### config.mk
export PLATFORM = asap7
export DESIGN_NAME = rc4_decrypt_fsm
export DESIGN_NICKNAME = d
export VERILOG_FILES = /design/src/rtl/rc4_pkg.sv /design/src/rtl/mem_wait_timer.sv /design/src/rtl/rc4_decrypt_fsm.sv
export SDC_FILE = /design/constraint.sdc
export NUM_CORES = 1
export LEC_CHECK = 0
export BUFFER_PORTS_ARGS = -buffer_cell BUFx2_ASAP7_75t_R
export CORE_ASPECT_RATIO = 1.75
export CORE_MARGIN = 0.5
export CORE_UTILIZATION = 40
export CORNER = TC
export CTS_CLUSTER_SIZE = 14
export DETAILED_ROUTE_END_ITERATION = 10
export GPL_ROUTABILITY_DRIVEN = 0
export SLEW_MARGIN = 0
export SYNTH_ARGS = -nofsm -noshare
export SYNTH_HDL_FRONTEND = slang
export SYNTH_SLANG_ARGS = --single-unit
export TNS_END_PERCENT = 5
### constraint.sdc
# times in ps, capacitances in fF
create_clock -name clk -period 450 [get_ports clk]
set_clock_uncertainty 15 [all_clocks]
set_input_delay 67.5 -clock clk [delete_from_list [all_inputs] [get_ports clk]]
set_output_delay 67.5 -clock clk [all_outputs]
set_load 1 [all_outputs]
### src/rtl/rc4_pkg.sv
// Shared types for the RC4 decrypt engine.
//   mem_sel_t        : memory-handler target (none / S RAM / decrypted RAM / encrypted ROM)
//   rc4_dec_state_t  : decrypt FSM states
//   is_valid_char()  : plaintext byte is a lowercase letter or a space
package rc4_pkg;

   localparam int MSG_LEN_DEFAULT = 32;

   typedef enum logic [1:0] {
      MEM_NONE = 2'b00,
      MEM_S    = 2'b01,
      MEM_DEC  = 2'b10,
      MEM_ENC  = 2'b11
   } mem_sel_t;

   typedef enum logic [3:0] {
      ST_IDLE   = 4'd0,
      ST_RD_SI  = 4'd1,
      ST_RD_SJ  = 4'd2,
      ST_WR_SI  = 4'd3,
      ST_WR_SJ  = 4'd4,
      ST_RD_F   = 4'd5,
      ST_RD_ENC = 4'd6,
      ST_WR_DEC = 4'd7,
      ST_NEXT   = 4'd8,
      ST_DONE   = 4'd9
   } rc4_dec_state_t;

   function automatic logic is_valid_char(input logic [7:0] b);
      return ((b >= 8'h61) && (b <= 8'h7a)) || (b == 8'h20);
   endfunction

endpackage

### src/rtl/mem_wait_timer.sv
// Loadable down-counter that marks the last cycle of a memory read.
//   clk    : system clock
//   reset  : synchronous, active-high; counter cleared
//   load   : reload the counter with READ_WAIT (asserted on entry to a read state)
//   last   : high while the counter is zero, i.e. rd_data may be captured this cycle
module mem_wait_timer #(
   parameter int READ_WAIT = 1
) (
   input  logic clk,
   input  logic reset,
   input  logic load,
   output logic last
);

   localparam int CW = (READ_WAIT > 0) ? $clog2(READ_WAIT + 1) : 1;
   localparam logic [CW-1:0] RELOAD = CW'(READ_WAIT);

   logic [CW-1:0] count_reg;

   always_ff @(posedge clk) begin
      if (reset) begin
         count_reg <= '0;
      end else if (load) begin
         count_reg <= RELOAD;
      end else if (count_reg != '0) begin
         count_reg <= count_reg - CW'(1);
      end
   end

   assign last = (count_reg == '0);

endmodule

### src/rtl/rc4_decrypt_fsm.sv
// RC4 PRGA decrypt engine acting as a requester on the shared memory handler.
// Per byte: read S[i], read S[j], swap them, read S[S[i]+S[j]], read the ciphertext
// byte, write plaintext to the decrypted RAM.
//   clk, reset           : clock, synchronous active-high reset
//   start                : level, sampled only in IDLE
//   busy / done          : run in progress / one-cycle completion pulse
//   bad_char             : sticky, a plaintext byte fell outside 'a'..'z' and ' '
//   mem_sel/address/data : registered request lines to the memory handler
//   mem_wren             : one-cycle write strobe
//   rd_data              : read data returned for the current request
module rc4_decrypt_fsm
   import rc4_pkg::*;
#(
   parameter int MSG_LEN          = MSG_LEN_DEFAULT,
   parameter int READ_WAIT        = 1,
   parameter bit ABORT_ON_INVALID = 1'b1
) (
   input  logic       clk,
   input  logic       reset,
   input  logic       start,
   output logic       busy,
   output logic       done,
   output logic       bad_char,
   output logic [1:0] mem_sel,
   output logic [7:0] mem_address,
   output logic [7:0] mem_data,
   output logic       mem_wren,
   input  logic [7:0] rd_data
);

   localparam int KW = $clog2(MSG_LEN);
   localparam logic [KW-1:0] K_LAST = KW'(MSG_LEN - 1);

   rc4_dec_state_t state_reg, state_next;
   logic [7:0]     i_reg, i_next, j_reg, j_next;
   logic [KW-1:0]  k_reg, k_next;
   logic [7:0]     si_reg, si_next, sj_reg, sj_next;
   logic [7:0]     f_reg, f_next, enc_reg, enc_next;
   logic           busy_reg, busy_next, done_reg, done_next;
   logic           bad_reg, bad_next;
   mem_sel_t       sel_reg, sel_next;
   logic [7:0]     addr_reg, addr_next, data_reg, data_next;
   logic           wren_reg, wren_next;
   logic [7:0]     plain;
   logic           wait_load, wait_last;

   mem_wait_timer #(.READ_WAIT(READ_WAIT)) u_wait (
      .clk   (clk),
      .reset (reset),
      .load  (wait_load),
      .last  (wait_last)
   );

   always_comb begin
      state_next = state_reg;
      i_next     = i_reg;
      j_next     = j_reg;
      k_next     = k_reg;
      si_next    = si_reg;
      sj_next    = sj_reg;
      f_next     = f_reg;
      enc_next   = enc_reg;
      bad_next   = bad_reg;
      plain      = f_reg ^ enc_reg;

      case (state_reg)
         ST_IDLE: begin
            if (start) begin
               i_next     = 8'd1;
               j_next     = 8'd0;
               k_next     = '0;
               bad_next   = 1'b0;
               state_next = ST_RD_SI;
            end
         end
         ST_RD_SI: begin
            if (wait_last) begin
               si_next    = rd_data;
               j_next     = j_reg + rd_data;
               state_next = ST_RD_SJ;
            end
         end
         ST_RD_SJ: begin
            if (wait_last) begin
               sj_next    = rd_data;
               state_next = ST_WR_SI;
            end
         end
         ST_WR_SI: state_next = ST_WR_SJ;
         ST_WR_SJ: state_next = ST_RD_F;
         ST_RD_F: begin
            if (wait_last) begin
               f_next     = rd_data;
               state_next = ST_RD_ENC;
            end
         end
         ST_RD_ENC: begin
            if (wait_last) begin
               enc_next   = rd_data;
               state_next = ST_WR_DEC;
            end
         end
         ST_WR_DEC: begin
            state_next = ST_NEXT;
            if (!is_valid_char(plain)) begin
               bad_next = 1'b1;
               if (ABORT_ON_INVALID) state_next = ST_DONE;
            end
         end
         ST_NEXT: begin
            i_next     = i_reg + 8'd1;
            k_next     = k_reg + KW'(1);
            state_next = (k_reg == K_LAST) ? ST_DONE : ST_RD_SI;
         end
         ST_DONE: state_next = ST_IDLE;
         default: state_next = ST_IDLE;
      endcase

      // Outputs are registered, so they are derived from the state being entered.
      sel_next  = MEM_NONE;
      addr_next = 8'd0;
      data_next = 8'd0;
      wren_next = 1'b0;
      busy_next = (state_next != ST_IDLE);
      done_next = (state_next == ST_DONE);
      case (state_next)
         ST_RD_SI:  begin sel_next = MEM_S;   addr_next = i_next; end
         ST_RD_SJ:  begin sel_next = MEM_S;   addr_next = j_next; end
         ST_WR_SI:  begin sel_next = MEM_S;   addr_next = i_next; data_next = sj_next; wren_next = 1'b1; end
         ST_WR_SJ:  begin sel_next = MEM_S;   addr_next = j_next; data_next = si_next; wren_next = 1'b1; end
         ST_RD_F:   begin sel_next = MEM_S;   addr_next = si_next + sj_next; end
         ST_RD_ENC: begin sel_next = MEM_ENC; addr_next = 8'(k_next); end
         ST_WR_DEC: begin sel_next = MEM_DEC; addr_next = 8'(k_next); data_next = f_next ^ enc_next; wren_next = 1'b1; end
         default: ;
      endcase

      // Reload the wait counter only on entry to a read state, not while waiting in it.
      wait_load = 1'b0;
      if (state_next != state_reg) begin
         case (state_next)
            ST_RD_SI, ST_RD_SJ, ST_RD_F, ST_RD_ENC: wait_load = 1'b1;
            default: ;
         endcase
      end
   end

   always_ff @(posedge clk) begin
      if (reset) begin
         state_reg <= ST_IDLE;
         i_reg     <= 8'd0;
         j_reg     <= 8'd0;
         k_reg     <= '0;
         si_reg    <= 8'd0;
         sj_reg    <= 8'd0;
         f_reg     <= 8'd0;
         enc_reg   <= 8'd0;
         busy_reg  <= 1'b0;
         done_reg  <= 1'b0;
         bad_reg   <= 1'b0;
         sel_reg   <= MEM_NONE;
         addr_reg  <= 8'd0;
         data_reg  <= 8'd0;
         wren_reg  <= 1'b0;
      end else begin
         state_reg <= state_next;
         i_reg     <= i_next;
         j_reg     <= j_next;
         k_reg     <= k_next;
         si_reg    <= si_next;
         sj_reg    <= sj_next;
         f_reg     <= f_next;
         enc_reg   <= enc_next;
         busy_reg  <= busy_next;
         done_reg  <= done_next;
         bad_reg   <= bad_next;
         sel_reg   <= sel_next;
         addr_reg  <= addr_next;
         data_reg  <= data_next;
         wren_reg  <= wren_next;
      end
   end

   assign busy        = busy_reg;
   assign done        = done_reg;
   assign bad_char    = bad_reg;
   assign mem_sel     = sel_reg;
   assign mem_address = addr_reg;
   assign mem_data    = data_reg;
   assign mem_wren    = wren_reg;

endmodule

### asap7_excerpts/config.mk
# Excerpt of asap7/config.mk
# A value set with ?= is a default, which the design's own settings replace.
export DONT_USE_CELLS          = *x1p*_ASAP7* *xp*_ASAP7*
export DONT_USE_CELLS          += SDF* ICG*
export MIN_ROUTING_LAYER       ?= M2
export MIN_CLK_ROUTING_LAYER   ?= M4
export MAX_ROUTING_LAYER       ?= M7
### asap7_excerpts/tech.lef
# Excerpt of asap7/lef/asap7_tech_1x_201209.lef
LAYER M2
  TYPE ROUTING ;
  DIRECTION HORIZONTAL ;
  WIDTH 0.018 ;
  PITCH 0.045 0.036 ;
END M2
LAYER M3
  TYPE ROUTING ;
  DIRECTION VERTICAL ;
  PITCH 0.036 ;
  WIDTH 0.018 ;
END M3
LAYER M4
  TYPE ROUTING ;
  DIRECTION HORIZONTAL ;
  PITCH 0.048 ;
  WIDTH 0.024 ;
END M4
LAYER M5
  TYPE ROUTING ;
  DIRECTION VERTICAL ;
  PITCH 0.048 ;
  WIDTH 0.024 ;
END M5
LAYER M6
  TYPE ROUTING ;
  DIRECTION HORIZONTAL ;
  PITCH 0.064 ;
  WIDTH 0.032 ;
END M6
LAYER M7
  TYPE ROUTING ;
  DIRECTION VERTICAL ;
  PITCH 0.064 ;
  WIDTH 0.032 ;
  TYPE ROUTING ;
  DIRECTION VERTICAL ;
END M7
# Excerpt of asap7/lef/asap7sc7p5t_28_R_1x_220121a.lef
SITE asap7sc7p5t
  CLASS CORE ;
  SIZE 0.054 BY 0.270 ;
END asap7sc7p5t
### asap7_excerpts/setRC.tcl
# Excerpt of asap7/setRC.tcl
# kohm/um and fF/um, for estimates until the routed wires are extracted.
set_layer_rc -layer M2 -resistance 4.62311E-02 -capacitance 1.84542E-01
set_layer_rc -layer M3 -resistance 3.63251E-02 -capacitance 1.53955E-01
set_layer_rc -layer M4 -resistance 2.03083E-02 -capacitance 1.89434E-01
set_layer_rc -layer M5 -resistance 1.93005E-02 -capacitance 1.71593E-01
set_layer_rc -layer M6 -resistance 1.18619E-02 -capacitance 1.76146E-01
set_layer_rc -layer M7 -resistance 1.25311E-02 -capacitance 1.47030E-01
set_wire_rc -signal -resistance 3.23151E-02 -capacitance 1.73323E-01
set_wire_rc -clock -resistance 5.13971E-02 -capacitance 1.44549E-01
### asap7_excerpts/cells.lib
/* Parts of the Liberty data used for synthesis and timing (excerpt, values as in the source).
   Cells: for some kinds of gate, the type with the most instances after synthesis of run 1. Some
   cells of the worst setup path after synthesis of run 1 are included. Delay tables are given for
   some arcs of that path, cut to the rows and columns near its slews and loads. Where several
   tables fit an arc's edges, the slowest sets its delay; tables that set no delay on this path are
   left out. The other tables are samples, cut to their first index points. Units and nominal
   conditions, the same in each file, are given once. Other cells, attributes and tables are
   omitted. */
/* asap7/lib/NLDM/asap7sc7p5t_AO_RVT_TT_nldm_211120.lib.gz */
library (asap7sc7p5t_AO_RVT_TT_nldm_211120) {
  delay_model : table_lookup;
  capacitive_load_unit (1,ff);
  leakage_power_unit : "1pW";
  time_unit : "1ps";
  voltage_unit : "1V";
  input_threshold_pct_fall : 50;
  input_threshold_pct_rise : 50;
  nom_temperature : 25;
  nom_voltage : 0.7;
  output_threshold_pct_fall : 50;
  output_threshold_pct_rise : 50;
  slew_lower_threshold_pct_fall : 10;
  slew_lower_threshold_pct_rise : 10;
  slew_upper_threshold_pct_fall : 90;
  slew_upper_threshold_pct_rise : 90;
  operating_conditions (PVT_0P7V_25C) {
    process : 1;
    temperature : 25;
    voltage : 0.7;
  }
  lu_table_template (delay_template_7x7_x1) {
    variable_1 : input_net_transition;
    variable_2 : total_output_net_capacitance;
  }
  power_lut_template (power_template_7x7_x1) {
    variable_1 : input_transition_time;
    variable_2 : total_output_net_capacitance;
  }
  cell (AO21x1_ASAP7_75t_R) {
    area : 0.08748;
    leakage_power () {
      value : 121.333;
    }
    pin (Y) {
      direction : output;
      function : "(A1 * A2) + (B)";
      max_capacitance : 46.08;
      timing () {
        related_pin : "B";
        timing_sense : positive_unate;
        timing_type : combinational;
        when : "(!A1 * A2)";
        cell_rise (delay_template_7x7_x1) {
          index_1 ("5, 10");
          index_2 ("2.88, 5.76, 11.52");
          values ( \
            "22.6744, 34.1131, 56.8478", \
            "24.4576, 35.9069, 58.6537" \
          );
        }
      }
      internal_power () {
        related_pin : "B";
        when : "(!A1 * !A2)";
        rise_power (power_template_7x7_x1) {
          index_1 ("5, 10, 20");
          index_2 ("0.72, 1.44");
          values ( \
            "0.101072, 0.105126", \
            "0.096912, 0.100737", \
            "0.092836, 0.0960597" \
          );
        }
      }
    }
    pin (A1) {
      direction : input;
      capacitance : 0.556025;
      rise_capacitance : 0.556025;
      fall_capacitance : 0.547479;
    }
    pin (A2) {
      direction : input;
      capacitance : 0.57002;
      rise_capacitance : 0.57002;
      fall_capacitance : 0.56961;
    }
    pin (B) {
      direction : input;
      capacitance : 0.570737;
      rise_capacitance : 0.56451;
      fall_capacitance : 0.570737;
    }
  }
}
/* asap7/lib/NLDM/asap7sc7p5t_INVBUF_RVT_TT_nldm_220122.lib.gz */
library (asap7sc7p5t_INVBUF_RVT_TT_nldm_211120) {
  lu_table_template (delay_template_7x7_x1) {
    variable_1 : input_net_transition;
    variable_2 : total_output_net_capacitance;
  }
  cell (BUFx3_ASAP7_75t_R) {
    area : 0.08748;
    pin (Y) {
      direction : output;
      function : "A";
      max_capacitance : 92.16;
      timing () {
        related_pin : "A";
        timing_sense : positive_unate;
        timing_type : combinational;
        cell_rise (delay_template_7x7_x1) {
          index_1 ("10, 20");
          index_2 ("5.76, 11.52");
          values ( \
            "23.7218, 31.6066", \
            "26.961, 34.7612" \
          );
        }
      }
    }
    pin (A) {
      direction : input;
      capacitance : 0.62959;
      rise_capacitance : 0.62959;
      fall_capacitance : 0.629566;
    }
  }
  cell (INVx1_ASAP7_75t_R) {
    area : 0.04374;
    leakage_power () {
      value : 51.1588;
    }
    pin (Y) {
      direction : output;
      function : "!A";
      max_capacitance : 46.08;
    }
    pin (A) {
      direction : input;
      capacitance : 0.619928;
      rise_capacitance : 0.619928;
      fall_capacitance : 0.619647;
    }
  }
}
/* asap7/lib/NLDM/asap7sc7p5t_SEQ_RVT_TT_nldm_220123.lib */
library (asap7sc7p5t_SEQ_RVT_TT_nldm_220123) {
  lu_table_template (delay_template_7x7) {
    variable_1 : input_net_transition;
    variable_2 : total_output_net_capacitance;
  }
  power_lut_template (passive_power_template_7x1) {
    variable_1 : input_transition_time;
  }
  cell (DFFHQNx1_ASAP7_75t_R) {
    area : 0.2916;
    leakage_power () {
      value : 229.737;
    }
    pin (QN) {
      direction : output;
      function : "IQN";
      max_capacitance : 46.08;
      timing () {
        related_pin : "CLK";
        timing_sense : non_unate;
        timing_type : rising_edge;
        cell_fall (delay_template_7x7) {
          index_1 ("5, 10");
          index_2 ("2.88, 5.76");
          values ( \
            "58.9449, 71.3712", \
            "60.6831, 73.1098" \
          );
        }
      }
    }
    pin (CLK) {
      direction : input;
      capacitance : 0.474736;
      rise_capacitance : 0.474467;
      fall_capacitance : 0.474736;
      internal_power () {
        when : "(!D * !QN)";
        fall_power (passive_power_template_7x1) {
          index_1 ("5, 10, 20");
          values ( \
            "0.573837, 0.570405, 0.564506" \
          );
        }
      }
    }
    pin (D) {
      direction : input;
      capacitance : 0.558822;
      rise_capacitance : 0.558822;
      fall_capacitance : 0.555706;
    }
    ff (IQN,IQNN) {
      clocked_on : "CLK";
      next_state : "!D";
    }
  }
}
/* asap7/lib/NLDM/asap7sc7p5t_SIMPLE_RVT_TT_nldm_211120.lib.gz */
library (asap7sc7p5t_SIMPLE_RVT_TT_nldm_211120) {
  lu_table_template (delay_template_7x7_x1) {
    variable_1 : input_net_transition;
    variable_2 : total_output_net_capacitance;
  }
  cell (AND3x1_ASAP7_75t_R) {
    area : 0.08748;
    pin (Y) {
      direction : output;
      function : "(A * B * C)";
      max_capacitance : 46.08;
      timing () {
        related_pin : "B";
        timing_sense : positive_unate;
        timing_type : combinational;
        cell_rise (delay_template_7x7_x1) {
          index_1 ("20, 40");
          index_2 ("0.72, 1.44, 2.88");
          values ( \
            "26.3619, 30.0796, 36.5231", \
            "30.2558, 34.1009, 40.6426" \
          );
        }
      }
    }
    pin (A) {
      direction : input;
      capacitance : 0.589755;
      rise_capacitance : 0.589102;
      fall_capacitance : 0.589755;
    }
    pin (B) {
      direction : input;
      capacitance : 0.553015;
      rise_capacitance : 0.553015;
      fall_capacitance : 0.541101;
    }
    pin (C) {
      direction : input;
      capacitance : 0.55229;
      rise_capacitance : 0.55229;
      fall_capacitance : 0.539277;
    }
  }
  cell (FAx1_ASAP7_75t_R) {
    area : 0.20412;
    pin (CON) {
      direction : output;
      function : "(!A * !B) + (!A * !CI) + (!B * !CI)";
      max_capacitance : 46.08;
      timing () {
        related_pin : "CI";
        timing_sense : negative_unate;
        timing_type : combinational;
        when : "(!A * B)";
        cell_rise (delay_template_7x7_x1) {
          index_1 ("10, 20, 40");
          index_2 ("0.72, 1.44");
          values ( \
            "20.0723, 25.8776", \
            "23.0903, 28.9828", \
            "29.4827, 35.5839" \
          );
        }
      }
    }
    pin (SN) {
      direction : output;
      function : "(A * B * !CI) + (A * !B * CI) + (!A * B * CI) + (!A * !B * !CI)";
      max_capacitance : 46.08;
    }
    pin (A) {
      direction : input;
      capacitance : 1.82696;
      rise_capacitance : 1.82329;
      fall_capacitance : 1.82696;
    }
    pin (B) {
      direction : input;
      capacitance : 1.99671;
      rise_capacitance : 1.99586;
      fall_capacitance : 1.99671;
    }
    pin (CI) {
      direction : input;
      capacitance : 1.49446;
      rise_capacitance : 1.4923;
      fall_capacitance : 1.49446;
    }
  }
  cell (XNOR2x2_ASAP7_75t_R) {
    area : 0.16038;
    pin (Y) {
      direction : output;
      function : "(A * B) + (!A * !B)";
      max_capacitance : 92.16;
      timing () {
        related_pin : "A";
        timing_sense : negative_unate;
        timing_type : combinational;
        when : "!B";
        cell_fall (delay_template_7x7_x1) {
          index_1 ("10, 20, 40");
          index_2 ("1.44, 2.88");
          values ( \
            "35.4331, 39.0641", \
            "38.5392, 42.1549", \
            "43.2003, 46.8208" \
          );
        }
      }
    }
    pin (A) {
      direction : input;
      capacitance : 0.972655;
      rise_capacitance : 0.968393;
      fall_capacitance : 0.972655;
    }
    pin (B) {
      direction : input;
      capacitance : 0.940348;
      rise_capacitance : 0.940348;
      fall_capacitance : 0.83577;
    }
  }
}
### Yosys cells after proc, flatten, opt, wreduce, memory -nomap -nowiden

Cells that the tools add are included.

| operators by class | value |
|---|---|
| add/subtract/negate cells | 5 |
| multiply operators | 0 |
| div/mod/pow operators | 0 |
| magnitude comparators | 2 |
| equality and inequality tests | 21 |
| shift-type cells | 0 |
| mux-type cells | 34 |
| bitwise gates (word level) | 2 |
| reduce and logical (&&, ||, !) cells | 12 |

Operators with widths:

| kind | number |
|---|---|
| 2-to-1 mux 8 bit | 11 |
| case mux 4 bit (9 select lines) | 1 |
| equality test 4 x 3 -> 1 bit, second input constant | 8 |
| case mux 8 bit (2 select lines) | 2 |
| case mux 8 bit (4 select lines) | 1 |
| 2-to-1 mux 4 bit | 6 |
| case mux 8 bit (3 select lines) | 1 |
| adder 8 bit | 2 |
| equality test 4 x 2 -> 1 bit, second input constant | 4 |
| XOR 8 bit | 2 |
| case mux 5 bit (2 select lines) | 1 |
| adder 8 x 1 -> 8 bit, second input constant | 1 |
| equality test 4 x 1 -> 1 bit, second input constant | 2 |
| equality test 4 bit, second input constant | 2 |
| equality test 8 x 6 -> 1 bit, second input constant | 1 |
| >= comparator 8 x 7 -> 1 bit, second input constant | 1 |
| less-or-equal comparator 8 x 7 -> 1 bit, second input constant | 1 |
| 2-to-1 mux 1 bit | 8 |
| case mux 2 bit (3 select lines) | 1 |
| OR reduction 2 bit | 3 |
| adder 5 x 1 -> 5 bit, second input constant | 1 |
| equality test 5 bit, second input constant | 1 |
| 2-to-1 mux 5 bit | 1 |
| OR reduction 5 bit | 1 |
| 12 further kinds | 13 |

| word-level totals | value |
|---|---|
| bits in registers | 80 |
| latch bits | 0 |
| RAM bits | 0 |
| ROM bits | 0 |
| memories kept | 0 |

### Depth between registers and ports, before layout

Gate-level depths: netlist of run 1.

| logic depth | value |
|---|---|
| word-level depth | 11 |
| mapped depth | 12 |
| depth with buffers taken out | 11 |

### Cells and area by module

Synthesis of run 1 repeated with hierarchy kept, for this count alone.

| second synthesis, totals | value |
|---|---|
| cell total of the unflattened synthesis | 567 |
| area total of the unflattened synthesis | 70.305 um^2 |

Modules (own cells, without submodules):

| module | instances | cells an instance | area an instance (um^2) | seq. area each (um^2) |
|---|---|---|---|---|
| rc4_decrypt_fsm | 1 | 564 | 69.809 | 23.036 |
| mem_wait_timer | 1 | 3 | 0.496 | 0.292 |

### Worst setup path after synthesis of run 1

No wires, ideal clock.

| path | value |
|---|---|
| kind | register -> register |
| from | reg state_reg[1] |
| to | reg addr_reg[6] (netlist: mem_address[6]) |
| arrival | 399.2 ps |
| setup slack | 15.5 ps |
| stages on the path, launching flop included | 13 |
| clock period less this slack | 434.5 ps |
| cells stage by stage | DFFHQNx1 -> INVx1 -> BUFx2 -> AND3x1 -> BUFx3 -> AND2x2 -> AO21x1 -> AOI221x1 -> OR3x1 -> FAx1 -> XNOR2x2 -> OA222x2 -> NOR2x1 |

| between the ends | value |
|---|---|
| longest elaborated chain between the ends | 5 |

RTL lines:

| element | RTL line | source |
|---|---|---|
| start, declared | rc4_decrypt_fsm.sv:34 | `rc4_dec_state_t state_reg, state_next;` |
| start signal, assigned | rc4_decrypt_fsm.sv:165 | `state_reg <= state_next;` |
| branches (longest 4 deep; another with adder 8 bit) | - |  |
| case mux 8 bit (4 select lines) * | rc4_decrypt_fsm.sv:126 | `case (state_next)` |
| end signal, assigned | rc4_decrypt_fsm.sv:177 | `addr_reg <= addr_next;` |
| end, declared | rc4_decrypt_fsm.sv:42 | `logic [7:0] addr_reg, addr_next, data_reg, data_next;` |

Every way passes the cells marked *.
A chain may end at the register's enable or synchronous reset.

### Worst setup path after layout of run 1

| path | value |
|---|---|
| from | reg state_reg[2] |
| to | reg addr_reg[6] (netlist: mem_address[6]) |

The elaborated chain is that of the path after synthesis.

### Cells and area after synthesis of run 1, for the excerpt's cell types

Instances and area:

| cell | number | area (um^2) |
|---|---|---|
| DFFHQNx1 | 80 | 23.328 |
| INVx1 | 58 | 2.537 |
| AO21x1 | 50 | 4.374 |
| AND3x1 | 15 | 1.312 |
| XNOR2x2 | 12 | 1.925 |
| FAx1 | 5 | 1.021 |
| BUFx3 | 4 | 0.350 |
| other types (35) | 338 | 35.444 |
| all cells | 562 | 70.290 |

### Slew, load and delay along the worst setup path after synthesis of run 1

No wires, ideal clock.

| launch | value |
|---|---|
| kind | register -> register |
| clock arrival at the launching flip-flop | 0.0 ps |

Arc by arc:

| cell | pins | edges | input transition (ps) | fanout | output load (fF) | arc delay (ps) | arrival at the output (ps) |
|---|---|---|---|---|---|---|---|
| DFFHQNx1 | CLK -> QN | rise -> fall | 0.0 | 7 | 4.32 | 63.4 | 63.4 |
| INVx1 | A -> Y | fall -> rise | 44.1 | 4 | 2.22 | 25.7 | 89.1 |
| BUFx2 | A -> Y | rise -> rise | 30.2 | 10 | 5.89 | 34.6 | 123.8 |
| AND3x1 | B -> Y | rise -> rise | 29.7 | 1 | 0.63 | 27.8 | 151.6 |
| BUFx3 | A -> Y | rise -> rise | 12.7 | 10 | 7.32 | 26.7 | 178.3 |
| AND2x2 | B -> Y | rise -> rise | 25.5 | 1 | 0.56 | 23.3 | 201.6 |
| AO21x1 | B -> Y | rise -> rise | 9.2 | 4 | 3.37 | 26.1 | 227.7 |
| AOI221x1 | A1 -> Y | rise -> fall | 33.8 | 1 | 0.55 | 23.6 | 251.3 |
| OR3x1 | B -> Y | fall -> fall | 25.8 | 2 | 2.38 | 39.7 | 291.0 |
| FAx1 | CI -> CON | fall -> rise | 23.0 | 1 | 0.97 | 26.1 | 317.1 |
| XNOR2x2 | A -> Y | rise -> fall | 39.8 | 1 | 0.54 | 40.9 | 358.0 |
| OA222x2 | C1 -> Y | fall -> fall | 9.1 | 1 | 1.01 | 31.6 | 389.6 |
| NOR2x1 | B -> Y | fall -> rise | 12.2 | 1 | 0.56 | 9.6 | 399.2 |

| end of the path | value |
|---|---|
| arrival | 399.2 ps |
| data required time | 414.7 ps |
| setup slack | 15.5 ps |

==> summary.txt, run 1 <==
drt pass-1 iters = 4
share of the synthesized area in the top cell type = 33.2%
worst slew pin tran = 145 ps
average cell area after synthesis = 0.125 um2
crit path kind = flop to flop
clock latency on the worst-skew pair = 64 ps
postcts setup bufs = 0
Vias per Instance = 6.95
switching part of the total power = 32.0%
final worst setup slack = 19.1 ps
via count = 5,029
final antenna-violating net count = 0
initial DRC count = 137
worst flop-to-flop path startpoint = state_reg[2]
cell area after layout = 77.9 um2
Ports = 33
core area = 172 um2
Sequential Power Share = 39.5%
CTS resizes = 0
Peak VDD IR = 2.11 mV
Non-Filler Instances = 724
register area share after synthesis = 33.2%
post-synth top area cell = DFFHQNx1
Arrival @ worst endpoint = 469 ps
FF+latch count, synth = 80
Port Buffers = 32
fmax = 2320 MHz
total CTS buffers = 9
deepest clock path buffer count = 2
Post-DP Area = 75.7 um2
Sw Pwr = 198 uW
crit path launch = state_reg[2]
final setup vio count = 0
cell count after synthesis = 562
Die Footprint = 204 um2
setup slack, reg-to-reg = 19 ps
Hold Fails Final Rpt = 0
unrepaired setup endpoints after global routing = no
ys flop type = DFFHQNx1
DP Worst Slack = 21.9 ps
total power = 617 uW
critical path fanouts, max = 8
Remaining DRCs = 0
clk slew on worst S/H paths = 27 ps
startpoint types = flop
Hold Path Origin = rd_data[3]
Total Routing Usage GR = 9.68%
internal power = 419 uW
global route overflow = 0
r2r endpoint = mem_address[6]
Netlist cell types = 42
fin util = 45.4%
commonest non-fill, non-tap cell in the layout = DFFHQNx1
CP Capture Type = flop
fillers = 914
clk sinks = 80
total wire length = 1580 um
Worst Hold Endpoint = mem_data[3]
Worst Hold Depth = 3
P&R area growth vs syn = 10.8%
placed insts = 708
syn_nets = 578
Final Critical Period = 431 ps
largest cells by area after synthesis = DFFHQNx1 (33%), AO21x1 (6.2%), NAND2x1 (6.0%)
Min Hold Slack = 17.1 ps
setup TNS = 0 ps
pwr/cell area = 7920 mW/mm2
combinational fraction of design power = 33.4%
clock root cell = BUFx4
Max-cap violations = 0
max-slew violations = 0
Async S/R FF share, synth = 0%
first-pass GRT wire length = 2440 um
# diodes = 0
Starting Density = 40.9%
Worst slew margin = 54.8%
most frequent cells in the layout = DFFHQNx1 (80), INVx1 (58), AO21x1 (50)
outcome = finished, final reports clean
Post-CTS Hold Buffers = 0
row cnt = 64
DP Wirelength = 1240 um
CTS tree = done
Final Cycle Share = 95.8%
Layout Nets = 607
H-tree lvl count = 3
die height = 18.5 um
yosys warns = 1
R2R depth = 10
vias in the first global route = 4,717
multi-input logic area = 41.3 um2
routed wire length per instance = 2.18 um
clock share of power = 27.1%
storage element area = 23.3 um2
Hold Path Class = primary input to flop
share of layout cells above drive strength 1 = 35.9%
Die W = 11.0 um
Synth Cell Area = 70.3 um2
required time worst endpoint = 488 ps
static leakage = 72.0 nW
largest net degree at the start of global routing = 27
Yosys cell counts, types with 2 or more instances:
cell type and n:
AND4x2 2, NAND3x1 2, DFFHQNx1 80, AO21x2 2, AND4x1 12, AOI21x1 14
MAJx2 4, AO222x2 3, OAI22x1 2, OA222x2 3, XOR2x2 10, OA211x2 26
OA33x2 8, AO221x1 8, OAI21x1 10, AND2x2 32, NAND2x1 48, AO31x2 2
AO32x1 3, AND3x1 15, NOR3x1 2, OR2x2 11, NOR2x1 39, OA21x2 21
FAx1 5, BUFx3 4, XNOR2x2 12, INVx1 58, AOI211x1 6, AO21x1 50
OR3x1 19, OR4x1 5, BUFx2 35
layout make-up:
type	count	area share, %
Multi-Input combinational cell	383	53.0
Sequential cell	80	29.9
Timing Repair Buffer	59	6.18
Tap cell	128	4.79
Inverter	58	3.26
Clock buffer	14	2.64
Clock inverter	2	0.225
power by group through the flow:
stage / sequential, mW / clock [mW] / combinational, mW
finish: 0.244 / 0.167 / 0.206
global route: 0.244 / 0.174 / 0.214
CTS: 0.243 / 0.169 / 0.206
detailed placement: 0.253 / 0 / 0.205
global placement: 0.253 / 0 / 0.205
floorplan: 0.251 / 0 / 0.174
critical path, stage by stage, from the launching register on:
cell,delay [ps]
DFFHQNx1,70
AND3x1,53
AND3x1,44
AND2x2,27
AO21x1,28
AOI221x1,27
OR3x1,42
FAx1,28
XNOR2x2,42
OA222x2,32
NOR2x1,10
kinds of logic after synthesis:
family	Yosys count	share of synthesized area, %
and+or+nand+nor	188	24.3
AOI/OAI and AO/OA	164	27.2
buffers and inverters	99	8.11
DFF	80	33.2
xor gates and xnor gates	22	5.02
adders and majority gates	9	2.20
how the worst max path moves through the flow:
stage	endpoint	cells after the start	slack [ps]
finish	mem_address[6]	10	19
detailed placement	mem_address[7]	10	22
CTS	mem_address[6]	10	23
global placement	mem_address[6]	11	27
floorplan	mem_address[6]	12	16
global route	mem_address[6]	10	9
metal layers:
| metal | part of all wire (%) | GRT usage, % | routed length [um] |
|---|---|---|---|
| M2 | 33 | 17.9 | 516 |
| M3 | 59 | 23.7 | 934 |
| M7 | 0.57 | 0.473 | 9 |
| M4 | 4.5 | 1.44 | 71 |
| M6 | 0 | 0.0327 | 0 |
| M5 | 3.0 | 2.61 | 47 |
Power figures use the tool's default switching activity.
==> run 2: changes to the inputs <==
Settings changed: CORE_MARGIN 0.5 to 1.2, SETUP_SLACK_MARGIN from default to 20.0.
==> summary.txt, run 2 (synthesis gave the netlist of run 1 again) <==
kind of cell adding the most delay to the critical path = compound AO/OA/AOI/OAI gates
pwr/cell area = 7960 mW/mm2
placed insts = 706
unrepaired setup endpoints after global routing = yes
Crit path top cell by count = AO21x2
R2R depth = 9
share of layout cells above drive strength 1 = 37.0%
Final Critical Period = 426 ps
global route overflow = 0
total power = 626 uW
Die Footprint = 248 um2
worst slew pin tran = 145 ps
max-slew violations = 0
drt pass-1 iters = 4
worst flop-to-flop path startpoint = f_reg[0]
Remaining DRCs = 0
final antenna-violating net count = 0
clock latency on the worst-skew pair = 66 ps
total wire length = 1620 um
clock root cell = BUFx4
clk slew on worst S/H paths = 27 ps
routed wire length per instance = 2.22 um
Die W = 12.4 um
final setup vio count = 0
initial DRC count = 138
Hold Path Class = primary input to flop
die height = 19.9 um
row cnt = 64
CP Capture Type = flop
Max-cap violations = 0
outcome = finished, final reports clean
clk sinks = 80
Post-CTS Hold Buffers = 0
Total Routing Usage GR = 8.06%
DP Wirelength = 1270 um
fmax = 2350 MHz
required time worst endpoint = 497 ps
Worst Hold Depth = 3
crit path kind = flop to flop
Arrival @ worst endpoint = 474 ps
Vias per Instance = 6.98
Hold Fails Final Rpt = 0
CP Buf/Inv Count = 0
P&R area growth vs syn = 11.9%
critical path fanouts, max = 6
fin util = 45.8%
H-tree lvl count = 3
static leakage = 73.3 nW
Peak VDD IR = 2.31 mV
Non-Filler Instances = 728
core area = 172 um2
total CTS buffers = 9
Final Cycle Share = 94.8%
Worst Hold Endpoint = mem_data[3]
setup TNS = 0 ps
vias in the first global route = 4,744
Layout Nets = 611
Ports = 33
r2r endpoint = mem_address[7]
commonest non-fill, non-tap cell in the layout = DFFHQNx1
CP cell instances = XOR2x2 > OR4x1 > AO221x1 > AO211x2 > AO21x2 > AO21x2 > AO222x2 > OA211x2 > AO221x2
via count = 5,080
slowest cell delay on critical path = 67 ps
most frequent cells in the layout = DFFHQNx1 (79), INVx1 (57), AO21x1 (50)
first-pass GRT wire length = 2470 um
Starting Density = 40.9%
startpoint types = flop
slowest CP cell = DFFHQNx1
Port Buffers = 32
CTS tree = done
setup slack, reg-to-reg = 24 ps
Hold Path Origin = rd_data[3]
deepest clock path buffer count = 2
largest net degree at the start of global routing = 34
# diodes = 0
Worst slew margin = 54.8%
-- run 2: tightest hold or removal path, cell delays in order --
cell and delay (ps):
BUFx2 20, NAND2x1 15, AOI21x1 11
-- run 2: timing repair --
| action | in CTS | in global routing |
|---|---|---|
| resized for setup | 1 | 5 |
| endpoints found under the setup margin | 1 | 2 |
| setup buffers | 0 | 6 |
| pin swaps | 0 | 2 |
-- run 2: area by class of cell --
class,count,area [um2]
Sequential cell,80,23.3
Tap cell,128,3.73
Timing Repair Buffer,63,5.19
Clock buffer,13,2.07
Inverter,58,2.55
Fill cell,885,93.0
Clock inverter,3,0.496
Multi-Input combinational cell,383,41.3
-- run 2: worst max-delay path by stage --
stage	startpoint	end	slack [ps]	cells after the start
final	f_reg[0]	mem_address[7]	24	9
after global placement	u_wait.count_reg	mem_address[6]	25	10
after global routing	f_reg[4]	mem_address[7]	19	9
after detailed placement	u_wait.count_reg	mem_address[6]	19	10
after CTS	f_reg[1]	mem_address[7]	23	9
after floorplan	state_reg[1]	mem_address[6]	22	12
-- run 2: routing by layer --
metal / GRT usage (%) / wire, um
M7: 0 / 0
M6: 0 / 0
M5: 2.79 / 67
M4: 1.39 / 86
M3: 19.9 / 959
M2: 14.2 / 505
-- run 2: power by group --
group	switching [mW]	leakage, nW	internal (mW)
registers	0.0104	17.7	0.233
logic	0.111	52.4	0.0967
clock network	0.0796	3.23	0.0954
total	0.201	73.3	0.425
-- run 2: metrics by stage --
stage / instance area [um2] / setup slack [ps] / hold slack, ps
global route: 78.7 / 19.2 / 17.3
global placement: 75.5 / 25.5 / 56.5
CTS: 78.0 / 22.7 / 18.0
finish: 78.7 / 23.6 / 19.4
detailed placement: 75.5 / 19.3 / 56.8
floorplan: 70.3 / 22.3 / 53.2
==> run 3: changes to the inputs <==
Settings changed: REMOVE_ABC_BUFFERS from default to 1.
==> summary.txt, run 3 (synthesis gave the netlist of run 1 again) <==
routed wire length per instance = 2.13 um
worst flop-to-flop path startpoint = f_reg[4]
Hold Path Class = primary input to flop
final antenna-violating net count = 0
share of layout cells above drive strength 1 = 36.0%
slowest cell delay on critical path = 69 ps
CP Capture Type = flop
Crit path top cell by count = AO21x2
Vias per Instance = 6.97
DP Wirelength = 1220 um
Hold Fails Final Rpt = 0
worst slew pin tran = 143 ps
Worst Hold Endpoint = mem_data[3]
Die Footprint = 248 um2
Layout Nets = 608
Starting Density = 40.9%
startpoint types = flop
die height = 19.9 um
most frequent cells in the layout = DFFHQNx1 (80), INVx1 (58), AO21x1 (50)
clock root cell = BUFx4
global route overflow = 0
slowest CP cell = DFFHQNx1
Peak VDD IR = 2.24 mV
R2R depth = 9
P&R area growth vs syn = 10.5%
commonest non-fill, non-tap cell in the layout = DFFHQNx1
Min Hold Slack = 15.1 ps
initial DRC count = 93
deepest clock path buffer count = 2
fmax = 2350 MHz
drt pass-1 iters = 3
Arrival @ worst endpoint = 472 ps
largest net degree at the start of global routing = 27
setup slack, reg-to-reg = 25 ps
Port Buffers = 32
Worst slew margin = 55.2%
unrepaired setup endpoints after global routing = yes
vias in the first global route = 4,693
crit path kind = flop to flop
max-slew violations = 0
fin util = 45.2%
Hold Path Origin = rd_data[3]
Remaining DRCs = 0
Post-DP Area = 75.5 um2
r2r endpoint = mem_address[7]
Total Routing Usage GR = 7.74%
core area = 172 um2
static leakage = 71.8 nW
Final Cycle Share = 94.5%
pwr/cell area = 7700 mW/mm2
Worst Hold Depth = 3
total CTS buffers = 9
CP cell instances = XOR2x2 > OR4x1 > AO221x1 > AO211x2 > AO21x2 > AO21x2 > AO222x2 > OA211x2 > AO221x2
required time worst endpoint = 496 ps
clk sinks = 80
clk slew on worst S/H paths = 27 ps
first-pass GRT wire length = 2390 um
outcome = finished, final reports clean
Ports = 33
Final Critical Period = 425 ps
row cnt = 64
# diodes = 0
critical path fanouts, max = 9
final setup vio count = 0
Die W = 12.4 um
H-tree lvl count = 3
via count = 5,055
total wire length = 1550 um
Max-cap violations = 0
CTS tree = done
cell area after layout = 77.7 um2
clock latency on the worst-skew pair = 67 ps
[run 3: how the worst max path moves through the flow]
stage / from / end / depth (start not counted)
CTS: f_reg[2] / mem_address[7] / 9
global placement: state_reg[3] / mem_address[6] / 11
floorplan: state_reg[1] / mem_address[6] / 10
global route: state_reg[3] / mem_address[6] / 11
finish: f_reg[4] / mem_address[7] / 9
detailed placement: state_reg[3] / mem_address[6] / 11
[run 3: per-stage QoR]
stage / power, mW / std cells / TNS, ps / setup slack [ps]
after CTS: 0.599 / 724 / 0 / 26.8
after detailed placement: 0.454 / 707 / 0 / 17.6
after floorplan: 0.409 / 521 / -104 / -49.4
after global routing: 0.615 / 725 / 0 / 17.5
final: 0.598 / 725 / 0 / 24.6
after global placement: 0.454 / 707 / 0 / 21.2
[run 3: repair_timing]
action | in CTS | in global routing
pin swaps | 0 | 0
hold buffers | 0 | 0
setup buffers | 1 | 1
setup endpoints to repair | 1 | 2
hold endpoints to repair | 0 | 0
resized for setup | 0 | 1
[run 3: worst max-delay path: cells and delay by family (launching register included)]
kind | cells | cell delay [ps]
xor gates and xnor gates | 1 | 37
DFF | 1 | 69
and+or+nand+nor | 1 | 41
AOI/OAI and AO/OA | 7 | 256
[run 3: report_power, final]
part / internal, mW / switching [mW]
Clock: 0.0748 / 0.0772
Combinational: 0.0939 / 0.109
Sequential: 0.233 / 0.0107
[run 3: layout make-up]
| cell class | count | area [um2] |
|---|---|---|
| clock buffer | 13 | 1.71 |
| clock inverter | 3 | 0.248 |
| fill | 873 | 94.0 |
| inverter | 58 | 2.54 |
| multi-input combinational | 383 | 41.3 |
| sequential | 80 | 23.3 |
| tap | 128 | 3.73 |
| timing repair buffer | 60 | 4.87 |
[run 3: routing by layer]
layer	part of all wire [%]	global-route usage (%)	wire length [um]	vias to the layer above
M7	0	0	0	-
M6	0	0	0	0
M5	3.7	2.76	57	0
M4	5.0	1.52	77	41
M3	57	18.3	886	207
M2	34	14.4	524	2809
M1	-	-	-	1998
